<file path="config.mk">
export PLATFORM = asap7
export DESIGN_NAME = reg_writeback_unit
export DESIGN_NICKNAME = d
export VERILOG_FILES = /design/src/rtl/rv_pkg.sv /design/src/rtl/wb_fifo.sv /design/src/rtl/reg_writeback_unit.sv
export SDC_FILE = /design/constraint.sdc
export NUM_CORES = 1
export LEC_CHECK = 0
export BUFFER_PORTS_ARGS = -buffer_cell BUFx4_ASAP7_75t_R
export CORE_MARGIN = 0.75
export CORE_UTILIZATION = 32
export CORNER = TC
export CTS_CLUSTER_DIAMETER = 5
export DETAILED_ROUTE_END_ITERATION = 6
export GPL_TIMING_DRIVEN = 0
export REMOVE_ABC_BUFFERS = 1
export SYNTH_ARGS = -nofsm -noshare
export SYNTH_HDL_FRONTEND = slang
export SYNTH_HIERARCHICAL = 1
export SYNTH_MINIMUM_KEEP_SIZE = 0
export SYNTH_SLANG_ARGS = --single-unit
</file>
<file path="constraint.sdc">
# times in ps, capacitances in fF
create_clock -name clk -period 406 [get_ports clk]
set_input_delay 60.9 -clock clk [delete_from_list [all_inputs] [get_ports clk]]
set_output_delay 60.9 -clock clk [all_outputs]
set_load 2 [all_outputs]
</file>
<file path="src/rtl/rv_pkg.sv">
// rv_pkg: shared core types for the register writeback path (XLEN, register address width, writeback entry)
package rv_pkg;
   localparam int XLEN = 32;
   localparam int REG_AW = 5;
   localparam logic [REG_AW-1:0] REG_ZERO = 5'd0;
   typedef struct packed {
      logic [REG_AW-1:0] rd;
      logic [XLEN-1:0]   data;
   } wb_entry_t;
endpackage

</file>
<file path="src/rtl/wb_fifo.sv">
// wb_fifo: circular load-result buffer with wrap-around pointers and occupancy count; no push-to-pop bypass
module wb_fifo
   import rv_pkg::*;
#(
   parameter int  LD_DEPTH = 4,
   parameter type T        = wb_entry_t
) (
   input  logic clk,
   input  logic rst,
   input  logic push,
   input  T     push_data,
   input  logic pop,
   output T     head,
   output logic full,
   output logic empty
);
   localparam int AW = $clog2(LD_DEPTH);
   T               r_mem [LD_DEPTH];
   logic [AW-1:0]  r_wp;
   logic [AW-1:0]  r_rp;
   logic [AW:0]    r_cnt;
   logic           w_push;
   logic           w_pop;
   assign full   = r_cnt == (AW+1)'(LD_DEPTH);
   assign empty  = r_cnt == '0;
   assign head   = r_mem[r_rp];
   assign w_push = push && !full;
   assign w_pop  = pop && !empty;
   // pointer/count update; storage is written only on accepted pushes and never reset
   always_ff @(posedge clk) begin
      if (rst) begin
         r_wp  <= '0;
         r_rp  <= '0;
         r_cnt <= '0;
      end else begin
         if (w_push) begin
            r_mem[r_wp] <= push_data;
            r_wp        <= r_wp + 1'b1;
         end
         if (w_pop) r_rp <= r_rp + 1'b1;
         r_cnt <= r_cnt + (AW+1)'(w_push) - (AW+1)'(w_pop);
      end
   end
endmodule

</file>
<file path="src/rtl/reg_writeback_unit.sv">
// reg_writeback_unit: ALU/load arbitration onto the regfile write port, load scoreboard, optional forwarding (WB_FWD_EN)
module reg_writeback_unit
   import rv_pkg::*;
#(
   parameter int LD_DEPTH = 4,
   parameter int XLEN     = 32
) (
   input  logic            clk,
   input  logic            rst,
   input  logic            alu_valid,
   input  logic [4:0]      alu_rd,
   input  logic [XLEN-1:0] alu_data,
   input  logic            ld_valid,
   output logic            ld_ready,
   input  logic [4:0]      ld_rd,
   input  logic [XLEN-1:0] ld_data,
   input  logic            iss_valid,
   input  logic [4:0]      iss_rd,
   input  logic [4:0]      rs1,
   input  logic [4:0]      rs2,
   output logic            rs1_busy,
   output logic            rs2_busy,
   output logic            rs1_fwd_valid,
   output logic            rs2_fwd_valid,
   output logic [XLEN-1:0] rs1_fwd_data,
   output logic [XLEN-1:0] rs2_fwd_data,
   output logic [4:0]      wb_a3,
   output logic            wb_we3,
   output logic [XLEN-1:0] wb_wd3
);
   logic            r_we3;
   logic [4:0]      r_a3;
   logic [XLEN-1:0] r_wd3;
   logic [31:0]     r_pend;
   logic [31:0]     w_pend_nxt;
   logic            w_alu_take;
   logic            w_push;
   logic            w_pop;
   logic            w_full;
   logic            w_empty;
   logic            w_hit1;
   logic            w_hit2;
   wb_entry_t       w_head;
   wb_entry_t       w_push_entry;
   assign w_alu_take   = alu_valid && alu_rd != REG_ZERO;
   assign w_pop        = !w_alu_take && !w_empty;
   assign ld_ready     = !rst && !w_full;
   assign w_push       = ld_valid && ld_ready && ld_rd != REG_ZERO;
   assign w_push_entry = '{rd: ld_rd, data: ld_data};
   wb_fifo #(.LD_DEPTH(LD_DEPTH), .T(wb_entry_t)) u_fifo (
      .clk       (clk),
      .rst       (rst),
      .push      (w_push),
      .push_data (w_push_entry),
      .pop       (w_pop),
      .head      (w_head),
      .full      (w_full),
      .empty     (w_empty)
   );
   // output register: ALU result has strict priority over the buffered load head
   always_ff @(posedge clk) begin
      if (rst) begin
         r_we3 <= 1'b0;
         r_a3  <= REG_ZERO;
         r_wd3 <= '0;
      end else begin
         r_we3 <= w_alu_take || w_pop;
         if (w_alu_take) begin
            r_a3  <= alu_rd;
            r_wd3 <= alu_data;
         end else if (w_pop) begin
            r_a3  <= w_head.rd;
            r_wd3 <= w_head.data;
         end
      end
   end
   // pending-load bits: a retiring load clears its bit, an issue sets it (set wins), x0 never pending
   always_comb begin
      w_pend_nxt = r_pend & ~(w_pop ? (32'b1 << w_head.rd) : 32'b0);
      w_pend_nxt = (w_pend_nxt | (iss_valid ? (32'b1 << iss_rd) : 32'b0)) & ~32'b1;
   end
   // scoreboard register
   always_ff @(posedge clk) begin
      if (rst) r_pend <= '0;
      else     r_pend <= w_pend_nxt;
   end
   assign wb_we3 = r_we3;
   assign wb_a3  = r_a3;
   assign wb_wd3 = r_wd3;
   assign w_hit1 = r_we3 && r_a3 == rs1 && rs1 != REG_ZERO;
   assign w_hit2 = r_we3 && r_a3 == rs2 && rs2 != REG_ZERO;
`ifdef WB_FWD_EN
   assign rs1_busy      = r_pend[rs1];
   assign rs2_busy      = r_pend[rs2];
   assign rs1_fwd_valid = w_hit1;
   assign rs2_fwd_valid = w_hit2;
   assign rs1_fwd_data  = r_wd3;
   assign rs2_fwd_data  = r_wd3;
`else
   assign rs1_busy      = r_pend[rs1] || w_hit1;
   assign rs2_busy      = r_pend[rs2] || w_hit2;
   assign rs1_fwd_valid = 1'b0;
   assign rs2_fwd_valid = 1'b0;
   assign rs1_fwd_data  = '0;
   assign rs2_fwd_data  = '0;
`endif
endmodule

</file>
==> flow_summary.ini, run 1 <==
[grt]
track_usage_pct = 7.589
grt_pass1_wl_um = 6038
grt_pass1_vias = 11830
grt_max_degree = 79
grt_overflow = 0

[clocking]
cts_tree = done
clock_path_buffers = 3
cts-root-buf = BUFx8
clock_latency_ps = 93
numCtsBuffers = 36
cts_sinks = 226
htreeDepth = 2
clk_pin_slew_ps = 11

[floorplanning]
core_area_um2 = 545.4
ios = 201
die_h_um = 25.04
start_util_pct = 32.50
row_count = 86
die_x_um = 25.04
die-area_um2 = 626.9

[timing]
clock_skew_ps = 9.588
fin_crit_sh_pct = 99.71
hold_viol = 0
slew-limit-headroom_pct = 13.93
rsz0062_at_grt = true
period_needed_ps = 404.8
setup_viol = 0
slew_viol_final = 0
fmax_mhz = 2470
worst_slack_ps = 1.171
worst_pin_slew_ps = 275.4

[critical_path]
arrival_ps = 344
reg2reg_slack_ps = 24
reg2reg_depth = 11
cp_max_fo = 3
cp.required_ps = 345
r2r-end = u_fifo/r_cnt[2]$_SDFF_PP0_
start_kind = flip-flop
cp-end-kind = primary output
critPathKind = reg2out
r2r-start = u_fifo/r_cnt[0]$_SDFF_PP0_

[final_layout]
stdcell_area_um2 = 209.1
postLayoutCoreUtil_pct = 38.33
mostFrequentLayoutCell = INVx1
syn_to_final_growth_pct = 17.92
instances_no_fill = 1834
fillers = 2592
nNetsFinal = 1729
layout_common_cells = INVx1 (233), DFFHQNx1 (221), OA211x2 (146)
layout-drive-gt1-share_pct = 34.48
num_antenna_cells = 0

[synth]
synth_area_leaders = DFFHQNx1 (37%), OA211x2 (9.5%), AO21x1 (7.1%)
synth_top_area_share_pct = 37.17
yosys.area.top_type = DFFHQNx1
yosysSeqAreaShare_pct = 37.17
async_flop_share_pct = 0
synth_area_um2 = 177.3
synth_ff_type = DFFHQNx1
synth_cell_types = 34
synth_cells = 1506
avgSynthCellArea_um2 = 0.1177
synth-seq-cells = 226
yosys_warnings = 33

[worst_hold_path]
hold_class = in2reg
holdPathStages = 2
hold_end = u_fifo/r_mem[3][21]$_DFFE_PP_
worstHoldStart = ld_data[21]

[route]
first_iter_violations = 252
wl_m2_um = 1620
m3_length_um = 1866
dr.pass1.iters = 4
wl_um = 4012
avgRoutedWirePerCell_um = 2.188
ant_nets = 0
vias = 12640
m4_length_um = 374
drcViolationCount = 0
vias_per_cell = 6.892

[power_and_ir_drop]
ir_drop_mv = 4.871
powerDensity_nw_per_um2 = 14210
post-layout-total-power_w = 0.002972
power_leakage_nw = 204.1

[place]
post-place-ws_ps = -136.2
io_buffers = 134
gp_congestion = 0.5619
dp_hpwl_um = 2561
place_area_um2 = 187.7
place_inst = 1724

[flow_run]
drv_cap = 0

[run_status]
status = finished, final reports clean
report_power, final:
group / internal, W / total [W] / switching [W]
sequential: 0.000995 / 0.00110 / 0.000108
clock: 0.000764 / 0.00114 / 0.000378
combinational: 0.000402 / 0.000726 / 0.000324
total: 0.00216 / 0.00297 / 0.000810
metrics by stage:
step                      setup TNS (ps)  hold slack (ps)
final                                  0            4.139
after CTS                         -5.301          0.01501
after global routing              -9.581          0.08795
after global placement            -50264            65.09
after floorplan                   -26882            55.61
after detailed placement          -13879            65.15
registers in the layout, indices dropped and copies added (netlist names), named ones only:
register and flops:
u_fifo/r_mem 148, wb_wd3 32, r_pend 31, wb_a3 5, u_fifo/r_cnt 3, u_fifo/r_rp 2, u_fifo/r_wp 2, wb_we3 1
logic make-up (layout without fill, tap and decap cells):
| logic type | count (synthesis) | after routing | share of synthesized area [%] |
|---|---|---|---|
| AO/OA/AOI/OAI | 444 | 446 | 25.89 |
| adder cells (fa/ha/maj) | 1 | 1 | 0.1151 |
| XOR/XNOR | 12 | 12 | 1.086 |
| other | 1 | 66 | 0.02467 |
| AND/OR/NAND/NOR | 415 | 417 | 20.93 |
| flip-flops | 226 | 226 | 37.17 |
| buffers and inverters | 407 | 494 | 14.79 |
synthesized netlist by cell type, drive strengths merged (6+ instances only):
cell    instances
OA211         144
AOI21          28
OR3            19
OR5             7
AND2           15
AND3           99
INV           237
XNOR2           6
NAND2         135
OA21           11
AO21          255
XOR2            6
BUF           170
NOR2          123
AND4            9
DFFHQN        226
worst max-delay path by stage:
| stage | slack (ps) | endpoint | cells past startpoint | from |
|---|---|---|---|---|
| 2_1_floorplan | -372 | wb_a3[3]$_SDFFE_PP0P_ | 6 | flip-flop |
| 3_3_place_gp | -494 | wb_a3[3]$_SDFFE_PP0P_ | 6 | flip-flop |
| 4_1_cts | -5 | rs1_busy | 7 | r_pend[23]$_SDFF_PP0_ |
| 6_report | 1 | rs1_busy | 7 | r_pend[23]$_SDFF_PP0_ |
| 5_1_grt | -10 | rs1_busy | 7 | r_pend[23]$_SDFF_PP0_ |
| 3_5_place_dp | -136 | u_fifo/r_mem[0][2]$_DFFE_PP_ | 6 | rst |
layout make-up:
class | instances | area, µm² | share of cell area (%)
Clock inverter | 16 | 2.668 | 1.276
Clock buffer | 50 | 14.19 | 6.786
Tie cell | 66 | 2.887 | 1.381
Inverter | 237 | 10.48 | 5.014
Sequential cell | 226 | 65.99 | 31.56
Tap cell | 172 | 5.016 | 2.399
Timing Repair Buffer | 191 | 22.02 | 10.53
Multi-Input combinational cell | 876 | 85.82 | 41.05
repair_timing:
| action | CTS | global route |
|---|---|---|
| hold buffers | 11 | 13 |
| pin swaps | 12 | 9 |
| resized for setup | 14 | 3 |
| setup buffers | 9 | 7 |
| setup endpoints to repair | 167 | 36 |
| cloned | 4 | 0 |
| hold endpoints to repair | 18 | 19 |
metal layers:
| metal | up-vias | GRT usage, % | part of all wire (%) |
|---|---|---|---|
| M1 | 5098 | - | - |
| M2 | 6722 | 17.15 | 40 |
| M3 | 662 | 14.91 | 47 |
| M4 | 158 | 2.902 | 9.3 |
| M5 | 0 | 2.058 | 3.7 |
| M6 | 0 | 0 | 0 |
| M7 | - | 0 | 0 |
worst max-delay path: stages, from the launching register on:
cell      delay (ps)
DFFHQNx1          63
NAND2x1           12
OA211x2           36
OA211x2           32
OR2x2             24
OA33x2            39
AO21x2            27
BUFx6f            17
(Power assumes the default switching activity.)
==> run 2: changes to the inputs <==
--- a/config.mk
+++ b/config.mk
@@ -6,6 +6,7 @@
 export NUM_CORES = 1
 export LEC_CHECK = 0
 export BUFFER_PORTS_ARGS = -buffer_cell BUFx4_ASAP7_75t_R
+export CORE_ASPECT_RATIO = 1.2
 export CORE_MARGIN = 0.75
 export CORE_UTILIZATION = 32
 export CORNER = TC
==> run 2 against run 1 <==
Clock skew is 0.23 ps higher. Sequential share of layout area hardly changed. Power is 2.9% lower. Via count is 0.81% higher. Critical endpoint unchanged. Largest power group is now sequential cells. Combinational power is 0.6% higher. Non-clock buffer count is 5 higher. Sequential power hardly changed. Flip-flop and latch count stayed put. Critical path depth stayed put. Count of clock-buffer cells in the layout is 6 lower. Clock power is 8% lower.
==> flow_summary.ini, run 2 (synthesized netlist as in run 1, its figures left out) <==
[grt]
track_usage_pct = 7.829
grt_max_degree = 79
grt_pass1_wl_um = 6246
grt_overflow = 0
grt_pass1_vias = 11940

[place]
place_inst = 1739
io_buffers = 134
place_area_um2 = 187.9
gp_congestion = 0.5578
dp_hpwl_um = 2570

[clocking]
clk_pin_slew_ps = 12
cts_tree = done
clock_path_buffers = 3
clock_latency_ps = 93
htreeDepth = 2
cts-root-buf = BUFx8
numCtsBuffers = 35
cts_sinks = 226

[timing]
fin_setup_tns_ps = 0
clock_skew_ps = 9.816
fmax_mhz = 2466
worst_pin_slew_ps = 246.3
slew_viol_final = 0
slew-limit-headroom_pct = 23.03
hold_viol = 0
period_needed_ps = 405.6
hold_ws_ps = 5.917
rsz0062_at_grt = true
setup_viol = 0
fin_crit_sh_pct = 99.90

[route]
first_iter_violations = 340
wl_um = 4200
vias_per_cell = 6.862
ant_nets = 0
vias = 12740
dr.pass1.iters = 4
drcViolationCount = 0
avgRoutedWirePerCell_um = 2.262

[floorplanning]
die_x_um = 22.99
die_h_um = 27.28
die-area_um2 = 627.2
row_count = 95
ios = 201
start_util_pct = 32.24
core_area_um2 = 549.9

[critical_path]
cp_max_fo = 3
start_kind = flip-flop
arrival_ps = 345
critPathKind = reg2out
critPathTopFamily = compound AO/OA/AOI/OAI gates
cp-end-kind = primary output
critical_path.slowest_cell = DFFHQNx1
cpPeakStageDelay_ps = 63
reg2reg_depth = 9
cp_cell_sequence = NAND2x1, OA211x2, OA211x2, OR2x2, OA33x2, AO21x2, BUFx6f
crit_top_cell = OA211x2
path_buf_inv = 1
cp_num_cells = 7
cp.required_ps = 345

[final_layout]
postLayoutCoreUtil_pct = 38.06
instances_no_fill = 1857
nNetsFinal = 1736
mostFrequentLayoutCell = INVx1
largest_register_ffs = 148
stdcell_area_um2 = 209.3
fillers = 2607
layout-drive-gt1-share_pct = 34.55
syn_to_final_growth_pct = 18.06
num_antenna_cells = 0
layout_common_cells = INVx1 (233), DFFHQNx1 (221), OA211x2 (149)
largest_register = u_fifo/r_mem

[run_status]
status = finished, final reports clean

[flow_run]
drv_cap = 0

[worst_hold_path]
holdPathStages = 2
hold_class = in2reg

[power_and_ir_drop]
ir_drop_mv = 4.653
power_leakage_nw = 201.0
powerDensity_nw_per_um2 = 13780
[run 2: worst paths after layout]
path / slack [ps] / from / end
setup / recovery: 0.4 / r_pend[23]$_SDFF_PP0_ / rs1_busy
hold / removal: 6 / ld_data[20] / u_fifo/r_mem[3][20]$_DFFE_PP_
hold reg to reg: 63 / u_fifo/r_rp[0]$_SDFFE_PP0P_ / flip-flop
setup reg to reg: 14 / flip-flop / wb_wd3[18]$_SDFFE_PP0P_
[run 2: cell type report]
cell class	instances	area, µm²	area share [%]
tie	66	2.887	1.379
multi-input combinational	879	86.14	41.15
clock buffer	44	12.32	5.886
sequential	226	65.99	31.53
inverter	237	10.48	5.008
clock inverter	19	3.689	1.762
tap	190	5.540	2.647
timing repair buffer	196	22.26	10.64
[run 2: what timing repair did]
| action | CTS | global route |
|---|---|---|
| endpoints found under the hold margin | 37 | 13 |
| pin swaps | 10 | 11 |
| setup endpoints to repair | 172 | 46 |
| gates cloned | 5 | 2 |
| resized for setup | 11 | 3 |
| setup buffers | 11 | 4 |
| hold buffers | 21 | 10 |
[run 2: per-layer routing]
layer  vias up  GRT usage (%)  share of wire [%]  wire, µm
M1        5119              -                  -         -
M3         679          16.11                 48      2032
M4         142          2.524                8.8       368
M6           0              0                  0         0
M7           -              0                  0         0
M5           0          2.146                3.5       148
M2        6802          17.29                 39      1651
[run 2: where the power goes]
group | switching (W) | internal (W)
clock | 0.000381 | 0.000670
combinational | 0.000327 | 0.000403
sequential | 0.000109 | 0.000995
total | 0.000817 | 0.00207
[run 2: stage by stage]
step	power, W	setup WS, ps
floorplan	0.001707	-371.5
global placement	0.001977	-496.6
detailed placement	0.001826	-132.9
CTS	0.002890	-4.575
global route	0.002970	-9.811
finish	0.002885	0.4059
==> run 3: changes to the inputs <==
==> constraint.sdc (replaced) <==
# times in ps, capacitances in fF
create_clock -name clk -period 525 [get_ports clk]
set_input_delay 78.75 -clock clk [delete_from_list [all_inputs] [get_ports clk]]
set_output_delay 78.75 -clock clk [all_outputs]
set_load 2 [all_outputs]
==> run 3 against run 2 <==
Count of clock-buffer cells in the layout stayed put. Cell area decreased by 2.4%. Setup slack improved by 32 ps. Largest cell class unchanged. Utilization fell by 0.92 points. Routed wire length shrank 7.2%. Critical path depth did not move. Power down 23%. Largest power group unchanged.
==> flow_summary.ini, run 3 (synthesized netlist as in run 1, its figures left out) <==
[timing]
slew-limit-headroom_pct = 40.07
hold_viol = 0
fin_setup_tns_ps = 0
worst_pin_slew_ps = 191.8
setup_viol = 0
fmax_mhz = 2030
rsz0062_at_grt = true
fin_crit_sh_pct = 93.82
slew_viol_final = 0
clock_skew_ps = 9.109
period_needed_ps = 492.6

[critical_path]
r2r-end = u_fifo/r_mem[0][30]$_DFFE_PP_
arrival_ps = 566
path_buf_inv = 0
cp_num_cells = 7
critPathLaunch = u_fifo/r_cnt[0]$_SDFF_PP0_
critPathTopFamily = simple AND/OR/NAND/NOR gates
cpPeakStageDelay_ps = 124
cp_max_fo = 39
crit_path_end = u_fifo/r_mem[0][30]$_DFFE_PP_
r2r-start = u_fifo/r_cnt[0]$_SDFF_PP0_
cp-end-kind = flip-flop
critical_path.slowest_cell = NAND2x2
critPathKind = reg2reg
reg2reg_slack_ps = 32
cp.required_ps = 598
cp_cell_sequence = NAND2x2, NOR2x1, NOR2x1, AND3x1, OA211x2, NAND2x2, AO21x2
start_kind = flip-flop
reg2reg_depth = 7

[worst_hold_path]
hold_class = in2reg
holdPathStages = 2

[power_and_ir_drop]
powerDensity_nw_per_um2 = 10840
ir_drop_mv = 3.586
power_leakage_nw = 193.5

[final_layout]
stdcell_area_um2 = 204.3
fillers = 2597
num_antenna_cells = 0
syn_to_final_growth_pct = 15.21
mostFrequentLayoutCell = INVx1
layout_common_cells = INVx1 (233), DFFHQNx1 (223), OA211x2 (144), AO21x1 (144), BUFx4 (134)
largest_register = u_fifo/r_mem
largest_register_ffs = 148
nNetsFinal = 1683
layout-drive-gt1-share_pct = 32.16

[floorplanning]
ios = 201
die_h_um = 27.28
die-area_um2 = 627.2
core_area_um2 = 549.9
start_util_pct = 32.24
row_count = 95
die_x_um = 22.99

[clocking]
cts_tree = done
cts_setup_buffers = 0
clock_path_buffers = 3
clock_latency_ps = 93
cts-root-buf = BUFx8
ctsResizeCount = 1
cts_sinks = 226
postCtsHoldBufs = 0
htreeDepth = 2
clk_pin_slew_ps = 12
numCtsBuffers = 35

[route]
wl_um = 3899
vias_per_cell = 6.816
drcViolationCount = 0
first_iter_violations = 359
avgRoutedWirePerCell_um = 2.161
dr.pass1.iters = 4
vias = 12300
ant_nets = 0

[place]
gp_congestion = 0.5578
dp_hpwl_um = 2570
place_area_um2 = 187.9
io_buffers = 134

[grt]
grt_pass1_vias = 11710
track_usage_pct = 7.376
grt_max_degree = 77
grt_pass1_wl_um = 5958
grt_overflow = 0

[run_status]
status = finished, final reports clean

[flow_run]
drv_cap = 0
run 3: cell count changes in the layout (fill, tap and decap cells not counted), moves of 5 or more:
cell     before  now
OA211x2     149  144
BUFx6f        9    2
BUFx2        32    1
BUFx3         9    0
run 3: layer usage:
| metal | up-vias | global-route usage [%] | routed length [µm] |
|---|---|---|---|
| M7 | - | 0 | 5 |
| M6 | 2 | 0 | 0 |
| M5 | 2 | 2.235 | 169 |
| M4 | 131 | 2.703 | 352 |
| M3 | 602 | 14.97 | 1839 |
| M2 | 6563 | 16.05 | 1532 |
| M1 | 4996 | - | - |
run 3: worst min path at each step:
stage / from / to / slack, ps
global route: ld_data[2] / u_fifo/r_mem[3][2]$_DFFE_PP_ / 12
finish: ld_data[2] / u_fifo/r_mem[2][2]$_DFFE_PP_ / 18
CTS: ld_data[2] / u_fifo/r_mem[3][2]$_DFFE_PP_ / 13
detailed placement: u_fifo/r_rp[0]$_SDFFE_PP0P_ / flip-flop / 63
floorplan: r_pend[10]$_SDFF_PP0_ / r_pend[10]$_SDFF_PP0_ / 63
global placement: u_fifo/r_mem[0][10]$_DFFE_PP_ / u_fifo/r_mem[0][10]$_DFFE_PP_ / 65
run 3: power by group:
group          total, W  switching [W]  internal [W]
clock          0.000812       0.000294      0.000518
sequential     0.000854      0.0000845      0.000769
combinational  0.000548       0.000244      0.000304
run 3: cell type report:
class	count	area (µm²)	share of cell area [%]
Tie cell	66	2.887	1.413
Clock buffer	44	12.32	6.031
Inverter	237	10.45	5.118
Timing Repair Buffer	150	18.28	8.951
Multi-Input combinational cell	872	85.13	41.68
Tap cell	190	5.540	2.712
Clock inverter	19	3.689	1.806
Sequential cell	226	65.96	32.29
run 3: worst reg2reg max path, delay by kind of cell (launching register included):
kind	cells	stage delay, ps
AOI/OAI and AO/OA	2	169
DFF	1	74
and+or+nand+nor	5	232
run 3: per-stage QoR:
stage / util [%] / power, W / cells / hold slack, ps / worst slack [ps]
2_1_floorplan: - / 0.001304 / 1401 / 63.33 / -252.5
3_3_place_gp: 33.38 / 0.001530 / 1725 / 65.09 / -377.6
3_5_place_dp: 34.17 / 0.001413 / 1739 / 63.29 / -31.80
4_1_cts: 37.08 / 0.002224 / 1802 / 12.81 / 21.65
5_1_grt: 37.15 / 0.002281 / 1804 / 11.85 / -0.5850
6_report: 37.15 / 0.002213 / 1804 / 18.33 / 32.42
